**src/rtl/lsu_mem_stage.sv**
```systemverilog
// lsu_mem_stage: MEM-stage load/store unit for the 5-stage core.
// Issues one req/gnt/rvalid bus access per load/store, replicates store
// data across byte lanes, and extracts/extends sub-word load data.
// StallM holds the pipeline while an access is outstanding; FaultM pulses
// for misaligned or illegal accesses.
// Optional build macro: LSU_TIMEOUT_EN adds a bus watchdog of TIMEOUT_CYC
// cycles. Without it the unit waits for the bus indefinitely.
module lsu_mem_stage #(
    parameter int XLEN        = 32,
    parameter int TIMEOUT_CYC = 64
) (
    input  logic            clk,
    input  logic            reset,
    input  logic            MemReadM,
    input  logic            MemWriteM,
    input  logic [2:0]      Funct3M,
    input  logic [XLEN-1:0] ALUResultM,
    input  logic [XLEN-1:0] WriteDataM,
    output logic [XLEN-1:0] ReadDataM,
    output logic            StallM,
    output logic            FaultM,
    output logic            bus_req,
    output logic            bus_we,
    output logic [XLEN-1:0] bus_addr,
    output logic [3:0]      bus_be,
    output logic [XLEN-1:0] bus_wdata,
    input  logic            bus_gnt,
    input  logic            bus_rvalid,
    input  logic [XLEN-1:0] bus_rdata
);

    typedef enum logic [1:0] {
        S_IDLE   = 2'b00,
        S_REQ    = 2'b01,
        S_WAIT_R = 2'b10,
        S_DONE   = 2'b11
    } state_t;

    // Byte enables for the access size; half-words stay on an aligned pair.
    function automatic logic [3:0] calc_be(input logic [2:0] f3, input logic [1:0] off);
        case (f3[1:0])
            2'b00:   return 4'b0001 << off;
            2'b01:   return 4'b0011 << {off[1], 1'b0};
            default: return 4'b1111;
        endcase
    endfunction

    // Select the addressed byte/half from the read word and extend it.
    function automatic logic [XLEN-1:0] load_extend(input logic [2:0] f3, input logic [1:0] off,
                                                    input logic [XLEN-1:0] data);
        logic [XLEN-1:0] shifted;
        shifted = data >> {off, 3'b000};
        case (f3)
            3'b000:  return {{(XLEN-8){shifted[7]}}, shifted[7:0]};
            3'b001:  return {{(XLEN-16){shifted[15]}}, shifted[15:0]};
            3'b100:  return {{(XLEN-8){1'b0}}, shifted[7:0]};
            3'b101:  return {{(XLEN-16){1'b0}}, shifted[15:0]};
            default: return data;
        endcase
    endfunction

    state_t          state_q, state_d;
    logic [XLEN-1:0] rdata_q, rdata_d;
    logic            req_q, req_d;
    logic            we_q, we_d;
    logic [XLEN-1:0] addr_q, addr_d;
    logic [3:0]      be_q, be_d;
    logic [XLEN-1:0] wdata_q, wdata_d;
    logic [2:0]      f3_q, f3_d;
    logic [1:0]      off_q, off_d;
`ifdef LSU_TIMEOUT_EN
    localparam int CNT_W = 16;
    logic [CNT_W-1:0] cnt_q, cnt_d;
    logic             tmo_q, tmo_d;
`endif

    logic access_s;
    logic legal_f3_s;
    logic misalign_s;
    logic fault_s;
    logic stall_s;
    logic fault_out_s;

    // Decode the incoming access: legality of funct3 and alignment.
    always_comb begin
        access_s   = MemReadM | MemWriteM;
        legal_f3_s = 1'b0;
        misalign_s = 1'b0;
        case (Funct3M)
            3'b000, 3'b001, 3'b010: legal_f3_s = 1'b1;
            3'b100, 3'b101:         legal_f3_s = ~MemWriteM;
            default:                legal_f3_s = 1'b0;
        endcase
        case (Funct3M[1:0])
            2'b01:   misalign_s = ALUResultM[0];
            2'b10:   misalign_s = (ALUResultM[1:0] != 2'b00);
            default: misalign_s = 1'b0;
        endcase
        fault_s = access_s & (~legal_f3_s | misalign_s);
    end

    // Next-state, bus-request capture and load-data capture.
    always_comb begin
        state_d     = state_q;
        rdata_d     = rdata_q;
        req_d       = req_q;
        we_d        = we_q;
        addr_d      = addr_q;
        be_d        = be_q;
        wdata_d     = wdata_q;
        f3_d        = f3_q;
        off_d       = off_q;
        stall_s     = 1'b0;
        fault_out_s = 1'b0;
`ifdef LSU_TIMEOUT_EN
        cnt_d       = cnt_q;
        tmo_d       = 1'b0;
`endif
        case (state_q)
            S_IDLE: begin
                if (fault_s) begin
                    fault_out_s = 1'b1;
                    rdata_d     = '0;
                end else if (access_s) begin
                    stall_s = 1'b1;
                    addr_d  = {ALUResultM[XLEN-1:2], 2'b00};
                    we_d    = MemWriteM;
                    be_d    = calc_be(Funct3M, ALUResultM[1:0]);
                    f3_d    = Funct3M;
                    off_d   = ALUResultM[1:0];
                    req_d   = 1'b1;
                    state_d = S_REQ;
                    if (MemWriteM) begin
                        case (Funct3M[1:0])
                            2'b00:   wdata_d = {(XLEN/8){WriteDataM[7:0]}};
                            2'b01:   wdata_d = {(XLEN/16){WriteDataM[15:0]}};
                            default: wdata_d = WriteDataM;
                        endcase
                    end else begin
                        wdata_d = '0;
                    end
`ifdef LSU_TIMEOUT_EN
                    cnt_d = '0;
`endif
                end else begin
                    state_d = S_IDLE;
                end
            end
            S_REQ: begin
                stall_s = 1'b1;
                if (bus_gnt) begin
                    req_d = 1'b0;
                    if (we_q) begin
                        state_d = S_DONE;
                    end else if (bus_rvalid) begin
                        rdata_d = load_extend(f3_q, off_q, bus_rdata);
                        state_d = S_DONE;
                    end else begin
                        state_d = S_WAIT_R;
                    end
                end else begin
`ifdef LSU_TIMEOUT_EN
                    if (cnt_q == CNT_W'(TIMEOUT_CYC - 1)) begin
                        req_d   = 1'b0;
                        rdata_d = '0;
                        tmo_d   = 1'b1;
                        state_d = S_DONE;
                    end else begin
                        cnt_d = cnt_q + CNT_W'(1);
                    end
`else
                    state_d = S_REQ;
`endif
                end
            end
            S_WAIT_R: begin
                stall_s = 1'b1;
                if (bus_rvalid) begin
                    rdata_d = load_extend(f3_q, off_q, bus_rdata);
                    state_d = S_DONE;
                end else begin
`ifdef LSU_TIMEOUT_EN
                    if (cnt_q == CNT_W'(TIMEOUT_CYC - 1)) begin
                        rdata_d = '0;
                        tmo_d   = 1'b1;
                        state_d = S_DONE;
                    end else begin
                        cnt_d = cnt_q + CNT_W'(1);
                    end
`else
                    state_d = S_WAIT_R;
`endif
                end
            end
            S_DONE: begin
`ifdef LSU_TIMEOUT_EN
                fault_out_s = tmo_q;
`endif
                state_d = S_IDLE;
            end
            default: begin
                state_d = S_IDLE;
            end
        endcase
    end

    // State and output registers; reset aborts any outstanding access.
    always_ff @(posedge clk or negedge reset) begin
        if (!reset) begin
            state_q <= S_IDLE;
            rdata_q <= '0;
            req_q   <= 1'b0;
            we_q    <= 1'b0;
            addr_q  <= '0;
            be_q    <= 4'b0000;
            wdata_q <= '0;
            f3_q    <= 3'b000;
            off_q   <= 2'b00;
`ifdef LSU_TIMEOUT_EN
            cnt_q   <= '0;
            tmo_q   <= 1'b0;
`endif
        end else begin
            state_q <= state_d;
            rdata_q <= rdata_d;
            req_q   <= req_d;
            we_q    <= we_d;
            addr_q  <= addr_d;
            be_q    <= be_d;
            wdata_q <= wdata_d;
            f3_q    <= f3_d;
            off_q   <= off_d;
`ifdef LSU_TIMEOUT_EN
            cnt_q   <= cnt_d;
            tmo_q   <= tmo_d;
`endif
        end
    end

    // Stall/fault depend on live inputs, so they are forced low during reset.
    assign StallM    = reset & stall_s;
    assign FaultM    = reset & fault_out_s;
    assign ReadDataM = rdata_q;
    assign bus_req   = req_q;
    assign bus_we    = we_q;
    assign bus_addr  = addr_q;
    assign bus_be    = be_q;
    assign bus_wdata = wdata_q;

endmodule

```
**config.mk**
```make
export PLATFORM = ihp-sg13g2
export DESIGN_NAME = lsu_mem_stage
export DESIGN_NICKNAME = d
export VERILOG_FILES = /design/src/rtl/lsu_mem_stage.sv
export SDC_FILE = /design/constraint.sdc
export NUM_CORES = 1
export LEC_CHECK = 0
export ABC_AREA = 1
export BUFFER_PORTS_ARGS = -buffer_cell sg13g2_buf_1
export CELL_PAD_IN_SITES_DETAIL_PLACEMENT = 0
export CELL_PAD_IN_SITES_GLOBAL_PLACEMENT = 1
export CORE_ASPECT_RATIO = 1.4
export CORE_MARGIN = 17
export CORE_UTILIZATION = 43
export DETAILED_ROUTE_END_ITERATION = 10
export HOLD_SLACK_MARGIN = 0.05
export PLACE_DENSITY = 0.87
export SYNTH_ARGS = -nofsm -noshare
export SYNTH_HDL_FRONTEND = slang
export SYNTH_SLANG_ARGS = --single-unit
```
**constraint.sdc**
```tcl
create_clock -name clk -period 1.9 [get_ports clk]
set_input_delay 0.19 -clock clk [delete_from_list [all_inputs] [get_ports clk]]
set_output_delay 0.19 -clock clk [all_outputs]
set_load 0.005 [all_outputs]
```
* Word level (Yosys, flattened, before mapping)
Index checks and enable logic that the tools add are counted.
Word-level totals: flip-flop bits (word level) 107, bits of input ports 105, output and inout bits 104
Operators by class: equal/unequal tests 17, shift-type cells 3, mux-type cells 26, bitwise logic cells 8, reductions and logical operators 13
Operator list (number):
- $mux 32 | 5
- $pmux 32 s4 | 1
- $pmux 32 s3 | 1
- $pmux 32 s2 | 1
- $shr 32x5->16 | 1
- $eq 3x3->1 const B | 4
- $mux 1 | 10
- $ne 2x2->1 const B | 5
- $pmux 1 s2 | 4
- $pmux 2 s4 | 1
- $pmux 4 s2 | 1
- $reduce_and 4->1 | 2
- $eq 2x2->1 const B | 3
- $eq 3x1->1 const B | 2
- $logic_not 3->1 | 2
- $eq 2x1->1 const B | 2
- $logic_not 2->1 | 2
- $mux 2 | 2
- $reduce_bool 2->1 | 2
- $reduce_or 2->1 | 2
- $shl 1x2->4 const A | 1
- $shl 2x2->4 const A | 1
- $and 1x1->1 | 3
- $eq 3x2->1 const B | 1
- 5 further kinds | 8

* Longest topological paths before layout
Gate-level depths: netlist of the first run.
depth in word-level cells 9, mapped depth 12, depth with buffers taken out 9

* Worst setup path before layout of the first run
Ideal clock, no wire load.
path type flip-flop to flip-flop, from register state_q[0], to register rdata_q[21] (netlist: ReadDataM[21]), arrival 0.994 ns, data required time 1.783 ns, slack 0.788 ns, cell stages (with the launch flop) 13, buffers on the path 4, clock period less this slack 1.112 ns, cell sequence dfrbpq_1 > buf_8 > nand2b_2 > nor2_2 > nand3_1 > nand2_1 > nand2_2 > buf_8 > nor2b_2 > buf_8 > buf_16 > nand2_2 > nand2_2
Between the ends: longest elaborated chain between the ends 3
RTL lines:
- start, declared | line 62 | state_t state_q, state_d;
- start signal, assigned | line 224 | state_q <= state_d;
- $eq 2x1->1, or another cell as far along | line 119 | case (state_q)
- $ne 2x2->1 (no line) or $reduce_bool 3->1 (tied branches)
- $reduce_and 4->1 (no line)
- end signal, assigned | line 225 | rdata_q <= rdata_d;
- end, declared | line 63 | logic [XLEN-1:0] rdata_q, rdata_d;
Several ways; a longest one is shown, not always the timed one. A chain may end at the register's enable or synchronous reset.

* Final worst setup path of the first run
from register state_q[0], to register rdata_q[30] (netlist: ReadDataM[30])
Same word-level chain as after synthesis.

==> results.toml, run 1 <==
[synthesis]
synth_common_cells = "175 x nand2_1, 107 x dfrbpq_1, 70 x o21ai_1"
synth_compound_area_share_pct = 10.16
synth_comb_area_leader = "simple AND/OR/NAND/NOR gates"
synthMuxAreaShare_pct = 5.753
syn_avg_cell_area_um2 = 15.92
synth_top_cell_by_area = "dfrbpq_1"
synth_area_um2 = 10090
synth-seq-area-share_pct = 51.94
synthCells = 634
synth_most_common_cell = "nand2_1"
synth_top_area_share_pct = 51.94
yosys_warnings = 1
synthXorXnorAreaFrac_pct = 0.1438
synth-simple-area-share_pct = 23.28
synth_area_leaders = "dfrbpq_1 52%, nand2_1 13%, o21ai_1 6.3%"
ys_types = 30
ys_ff_latch = 107
synthFlopType = "dfrbpq_1"

[outcome]
status = "finished, violations left"
violations = "max-fanout violations"

[timing]
fmax_mhz = 704.0
max-slew-margin-rel_pct = 86.44
setup_tns_ns = 0
tightestPinTransition_ns = 0.3400
post-route-period-util_pct = 74.76
whs_ns = 0.08486
finalSetupViolCount = 0
period_needed_ns = 1.420
final_max_slew_viol_count = 0
setup_slack_ns = 0.4796
clock_skew_ns = 0.002800
finalHoldViolations = 0
grt_setup_unrepaired = "no"
fanout_violations = 1

[die]
die-height_um = 215.3
coreArea_um2 = 22940
die-area_um2 = 35190
die_w_um = 163.5
initial_utilization_pct = 43.99
n_tap_cell = 0
io_pins = 209
rows = 47

[clock_network]
clk_path_buf_depth = 2
clkSlewWorstSetupHoldPaths_ns = 0.03
cts_tree = "built"
cts_sinks = 107
post-cts-setup-buffers = 0
hold_buffers = 0
cts_resized = 0
insertion_delay_ns = 0.29
root_buffer = "buf_8"
numCtsBuffers = 17
h-tree-depth = 4

[worst_setup_path]
r2r_cells = 9
rr_startpoint = "state_q[0]$_DFFE_PN0P_"
setup.worst_path.end_class = "register"
critPathLaunch = "state_q[0]$_DFFE_PN0P_"
worstPathMaxFanout = 8
startpoint_type = "register"
arrival_ns = 1.60
worstSetupPathType = "reg2reg"
critPathRequiredTime_ns = 2.08

[detailed_routing]
avgViaCountPerCell = 5.443
wl_per_cell_um = 24.82
metal4_length_um = 357
metal2Wirelength_um = 11640
totalWireLength_um = 22140
drtIter0Drc = 218
ant_nets = 0
drcViolationCount = 0
vias = 4855
dr.pass1.iters = 4
metal3_length_um = 10140

[hold_path]
hold_class = "in2reg"
hold-path-cell-count = 2
hp-start = "ALUResultM[24]"

[flow_run]
max-cap-violations = 0

[cells_and_area]
drive_gt1_share_pct = 7.287
antenna-diode-count = 0
fin_nets = 994
num-fill-cells = 1360
final_cell_area_um2 = 12320
area_growth_pct = 22.11

[grt]
grt_max_degree = 17
overflow = 0
antenna_found_initial = 0
grt_pass1_vias = 5007
grt_first_pass_wirelength_um = 33240
track_usage_pct = 8.406

[placed_design]
dp_slack_ns = 0.3425
postPlaceCellArea_um2 = 11550
gp_congestion = 0.5790
io_buffers = 206
post-dp-hpwl_um = 18770

[pwr]
ir_drop_uv = 10880
power.density_nw_per_um2 = 749.7
p_leak_nw = 721.2
cell usage in the layout, fill, tap and decap left out, drive strengths merged:
cell      n
buf     294
nand2   210
dfrbpq  107
o21ai    70
inv      57
nor2     36
mux2     32
nand3    29
a21oi    27
a221oi    8
nor3      7
and2      5
nand2b    3
tielo     2
nor2b     2
xnor2     1
a22oi     1
a21o      1
critical path, cell delays in order, from the launching register on:
cell and delay (ns):
dfrbpq_1 0.22, nand2b_2 0.14, nor2_2 0.07, nand3_1 0.12, nand2_1 0.07, nand2_2 0.11
nor2b_2 0.18, buf_1 0.26, nand2_2 0.10, nand2_2 0.03
routing by layer:
| layer | part of all wire (%) | vias to the layer above | global-route usage [%] |
|---|---|---|---|
| Metal5 | 0 | - | 0 |
| Metal4 | 1.6 | 0 | 0 |
| Metal3 | 46 | 55 | 13.44 |
| Metal2 | 53 | 2161 | 20.97 |
| Metal1 | - | 2639 | - |
where the power goes:
part | internal, mW | switching [mW]
registers | 4.45 | 0.335
logic | 1.11 | 1.46
clock network | 1.27 | 0.620
total | 6.83 | 2.41
layout make-up:
class / count / area [um^2] / area share, %
Tie cell: 2 / 14.52 / 0.1178
Clock inverter: 5 / 27.22 / 0.2208
Multi-Input combinational cell: 432 / 3970 / 32.21
Clock buffer: 17 / 749.3 / 6.081
Inverter: 52 / 308.4 / 2.503
Sequential cell: 107 / 5242 / 42.54
Timing Repair Buffer: 277 / 2012 / 16.33
registers in the layout (all words and copies together) (netlist names):
name	count
ReadDataM	32
bus_wdata	32
bus_addr	30
bus_be	4
f3_q	3
off_q	2
state_q	2
bus_req	1
bus_we	1
cells by family after synthesis:
| family | Yosys count |
|---|---|
| simple gates | 292 |
| compound gates | 107 |
| flops | 107 |
| buf+inv | 94 |
| mux | 32 |
| xor+xnor | 1 |
| other cells | 1 |
stage by stage:
stage / utilization (%) / cells / total power, mW
detailed placement: 50.34 / 870 / 7.424
floorplan: - / 635 / 6.556
CTS: 53.72 / 892 / 9.344
finish: 53.72 / 892 / 9.239
global route: 53.72 / 892 / 9.774
global placement: 50.34 / 870 / 7.390
worst paths after layout:
| kind | to | slack, ns |
|---|---|---|
| max reg2reg | ReadDataM[30]$_DFFE_PN0P_ | 0.48 |
| min reg2reg | bus_wdata[16]$_DFFE_PN0P_ | 0.29 |
| max | ReadDataM[30]$_DFFE_PN0P_ | 0.48 |
| min | bus_addr[24]$_DFFE_PN0P_ | 0.08 |
| min in group asynchronous | bus_be[1]$_DFFE_PN0P_ | 0.24 |
| max in group asynchronous | bus_wdata[22]$_DFFE_PN0P_ | 1.12 |
Power figures use the tool's default switching activity.
==> run 2, diff against run 1 <==
--- a/config.mk
+++ b/config.mk
@@ -11,10 +11,10 @@
 export CELL_PAD_IN_SITES_GLOBAL_PLACEMENT = 1
 export CORE_ASPECT_RATIO = 1.4
 export CORE_MARGIN = 17
-export CORE_UTILIZATION = 43
+export CORE_UTILIZATION = 40
 export DETAILED_ROUTE_END_ITERATION = 10
 export HOLD_SLACK_MARGIN = 0.05
-export PLACE_DENSITY = 0.87
+export PLACE_DENSITY = 0.82
 export SYNTH_ARGS = -nofsm -noshare
 export SYNTH_HDL_FRONTEND = slang
 export SYNTH_SLANG_ARGS = --single-unit
==> constraint.sdc (replaced) <==
create_clock -name clk -period 1.45 [get_ports clk]
set_input_delay 0.145 -clock clk [delete_from_list [all_inputs] [get_ports clk]]
set_output_delay 0.145 -clock clk [all_outputs]
set_load 0.005 [all_outputs]
==> run 2 against run 1 <==
  * Routed wire length is 8.2% higher
  * Non-clock buffer count is 47 higher
  * Critical path depth is 2 lower
  * The flow still finishes with violations (max-fanout violations)
  * Clock skew rose by 0.0022 ns
  * Clock-buffer cell count did not move
  * Via count increased by 4.0%
  * Combinational power increased by 39%
  * Sequential share of layout area decreased by 2.5 points
  * Total power increased by 34%
  * Die area grew 6.1%
  * Clock power increased by 32%
  * Cell count up 5.3%
==> results.toml, run 2 (synthesis results as in run 1) <==
[die]
rows = 49
n_tap_cell = 0
die-height_um = 221.9
die_w_um = 168.2
initial_utilization_pct = 40.68
io_pins = 209
die-area_um2 = 37340
coreArea_um2 = 24800

[clock_network]
clkSlewWorstSetupHoldPaths_ns = 0.03
root_buffer = "buf_8"
numCtsBuffers = 17
cts_sinks = 107
insertion_delay_ns = 0.29
clk_path_buf_depth = 2
h-tree-depth = 4
cts_tree = "built"

[cells_and_area]
final_cells = 939
final_util_pct = 52.79
area_growth_pct = 29.76
fin_nets = 1041
drive_gt1_share_pct = 8.733
final_cell_area_um2 = 13090
antenna-diode-count = 0
multi_input_area_um2 = 3970
final_common_cell = "buf_1"
seqCellArea_um2 = 5242
num-fill-cells = 1439
layout_common_cells = "273 x buf_1, 175 x nand2_1, 107 x dfrbpq_1"

[worst_setup_path]
critPathSlowestCell = "buf_1"
startpoint_type = "register"
r2r-end = "bus_addr[10]$_DFFE_PN0P_"
critPathRequiredTime_ns = 1.62
worstSetupPathType = "reg2reg"
r2r_cells = 7
arrival_ns = 1.52
path_buf_inv = 3
worstPathCellList = "nand2b_2 -> nor2_2 -> nand2_2 -> buf_1 -> buf_1 -> buf_1 -> mux2_1"
r2r_setup_slack_ns = 0.1
path_common_cell = "buf_1"
cp_top_family = "buffers and inverters"
worstPathMaxFanout = 8
setup.worst_path.end_class = "register"
cpPeakStageDelay_ns = 0.25
rr_startpoint = "state_q[0]$_DFFE_PN0P_"

[timing]
max-slew-margin-rel_pct = 86.99
setup_tns_ns = 0
post-route-period-util_pct = 93.14
fanout_violations = 1
setup_slack_ns = 0.09952
whs_ns = 0.07099
finalHoldViolations = 0
finalSetupViolCount = 0
tightestPinTransition_ns = 0.3261
grt_setup_unrepaired = "no"
final_max_slew_viol_count = 0
period_needed_ns = 1.350
clock_skew_ns = 0.004998
fmax_mhz = 740.5

[detailed_routing]
drtIter0Drc = 270
ant_nets = 0
avgViaCountPerCell = 5.378
totalWireLength_um = 23950
drcViolationCount = 0
wl_per_cell_um = 25.50
dr.pass1.iters = 4
vias = 5050

[placed_design]
gp_congestion = 0.5958
dp_slack_ns = 0.06757
io_buffers = 206
dp.cells = 882
postPlaceCellArea_um2 = 11760
post-dp-hpwl_um = 19480

[grt]
track_usage_pct = 8.745
grt_first_pass_wirelength_um = 36610
grt_pass1_vias = 5350
overflow = 0
grt_max_degree = 17
antenna_found_initial = 0

[pwr]
ir_drop_uv = 25920
p_leak_nw = 813.4
p_total_mw = 12.36
power.density_nw_per_um2 = 944.2

[outcome]
violations = "max-fanout violations"
status = "finished, violations left"

[hold_path]
hp-start = "bus_gnt"
hold-path-cell-count = 3
whs_endpoint = "state_q[1]$_DFFE_PN0P_"
hold_class = "in2reg"

[flow_run]
max-cap-violations = 0
run 2: changes by cell type in the layout (fill, tap and decap cells not counted):
cell,delta
buf_4,+1
buf_2,+11
dlygate4sd3_1,+33
buf_16,+1
buf_8,+4
buf_1,-3
run 2: what timing repair did:
item	in CTS	in global routing
gates resized for setup	1	4
gates cloned	0	0
hold buffers	33	0
setup buffers	2	0
endpoints found under the setup margin	1	16
pin swaps	1	0
hold endpoints to repair	33	0
run 2: cell type report:
class / count / share of cell area, %
clock inverter: 5 / 0.2078
inverter: 52 / 2.356
sequential: 107 / 40.03
tie: 2 / 0.1108
timing repair buffer: 324 / 21.26
clock buffer: 17 / 5.723
multi-input combinational: 432 / 30.32
run 2: worst max-delay path by stage:
stage / startpoint / endpoint / slack (ns) / depth (start not counted)
2_1_floorplan: state_q[0]$_DFFE_PN0P_ / ReadDataM[21]$_DFFE_PN0P_ / 0.34 / 12
3_3_place_gp: Funct3M[0] / bus_addr[10]$_DFFE_PN0P_ / 0.14 / 8
3_5_place_dp: Funct3M[0] / bus_wdata[21]$_DFFE_PN0P_ / 0.07 / 9
4_1_cts: state_q[0]$_DFFE_PN0P_ / StallM / 0.1 / 7
5_1_grt: state_q[0]$_DFFE_PN0P_ / bus_addr[13]$_DFFE_PN0P_ / 0.005 / 7
6_report: state_q[0]$_DFFE_PN0P_ / bus_addr[10]$_DFFE_PN0P_ / 0.1 / 7
run 2: routing by layer:
layer   routed length (um)  vias to the layer above  share of wire, %  global-route usage (%)
Metal5                   0                        -                 0                       0
Metal4                 477                        0               2.0                 0.08609
Metal3               10900                       88                46                   13.95
Metal2               12570                     2233                52                   21.90
Metal1                   -                     2729                 -                       -
run 2: report_power, final:
| group | internal (mW) | switching, mW |
|---|---|---|
| Combinational | 1.61 | 1.97 |
| Clock | 1.66 | 0.834 |
| Sequential | 5.83 | 0.459 |
| Total | 9.10 | 3.26 |
run 2: worst register-to-register path, stage by stage, from the launching register on:
cell,delay [ns]
dfrbpq_1,0.23
nand2b_2,0.13
nor2_2,0.04
nand2_2,0.04
buf_1,0.11
buf_1,0.22
buf_1,0.26
mux2_1,0.21
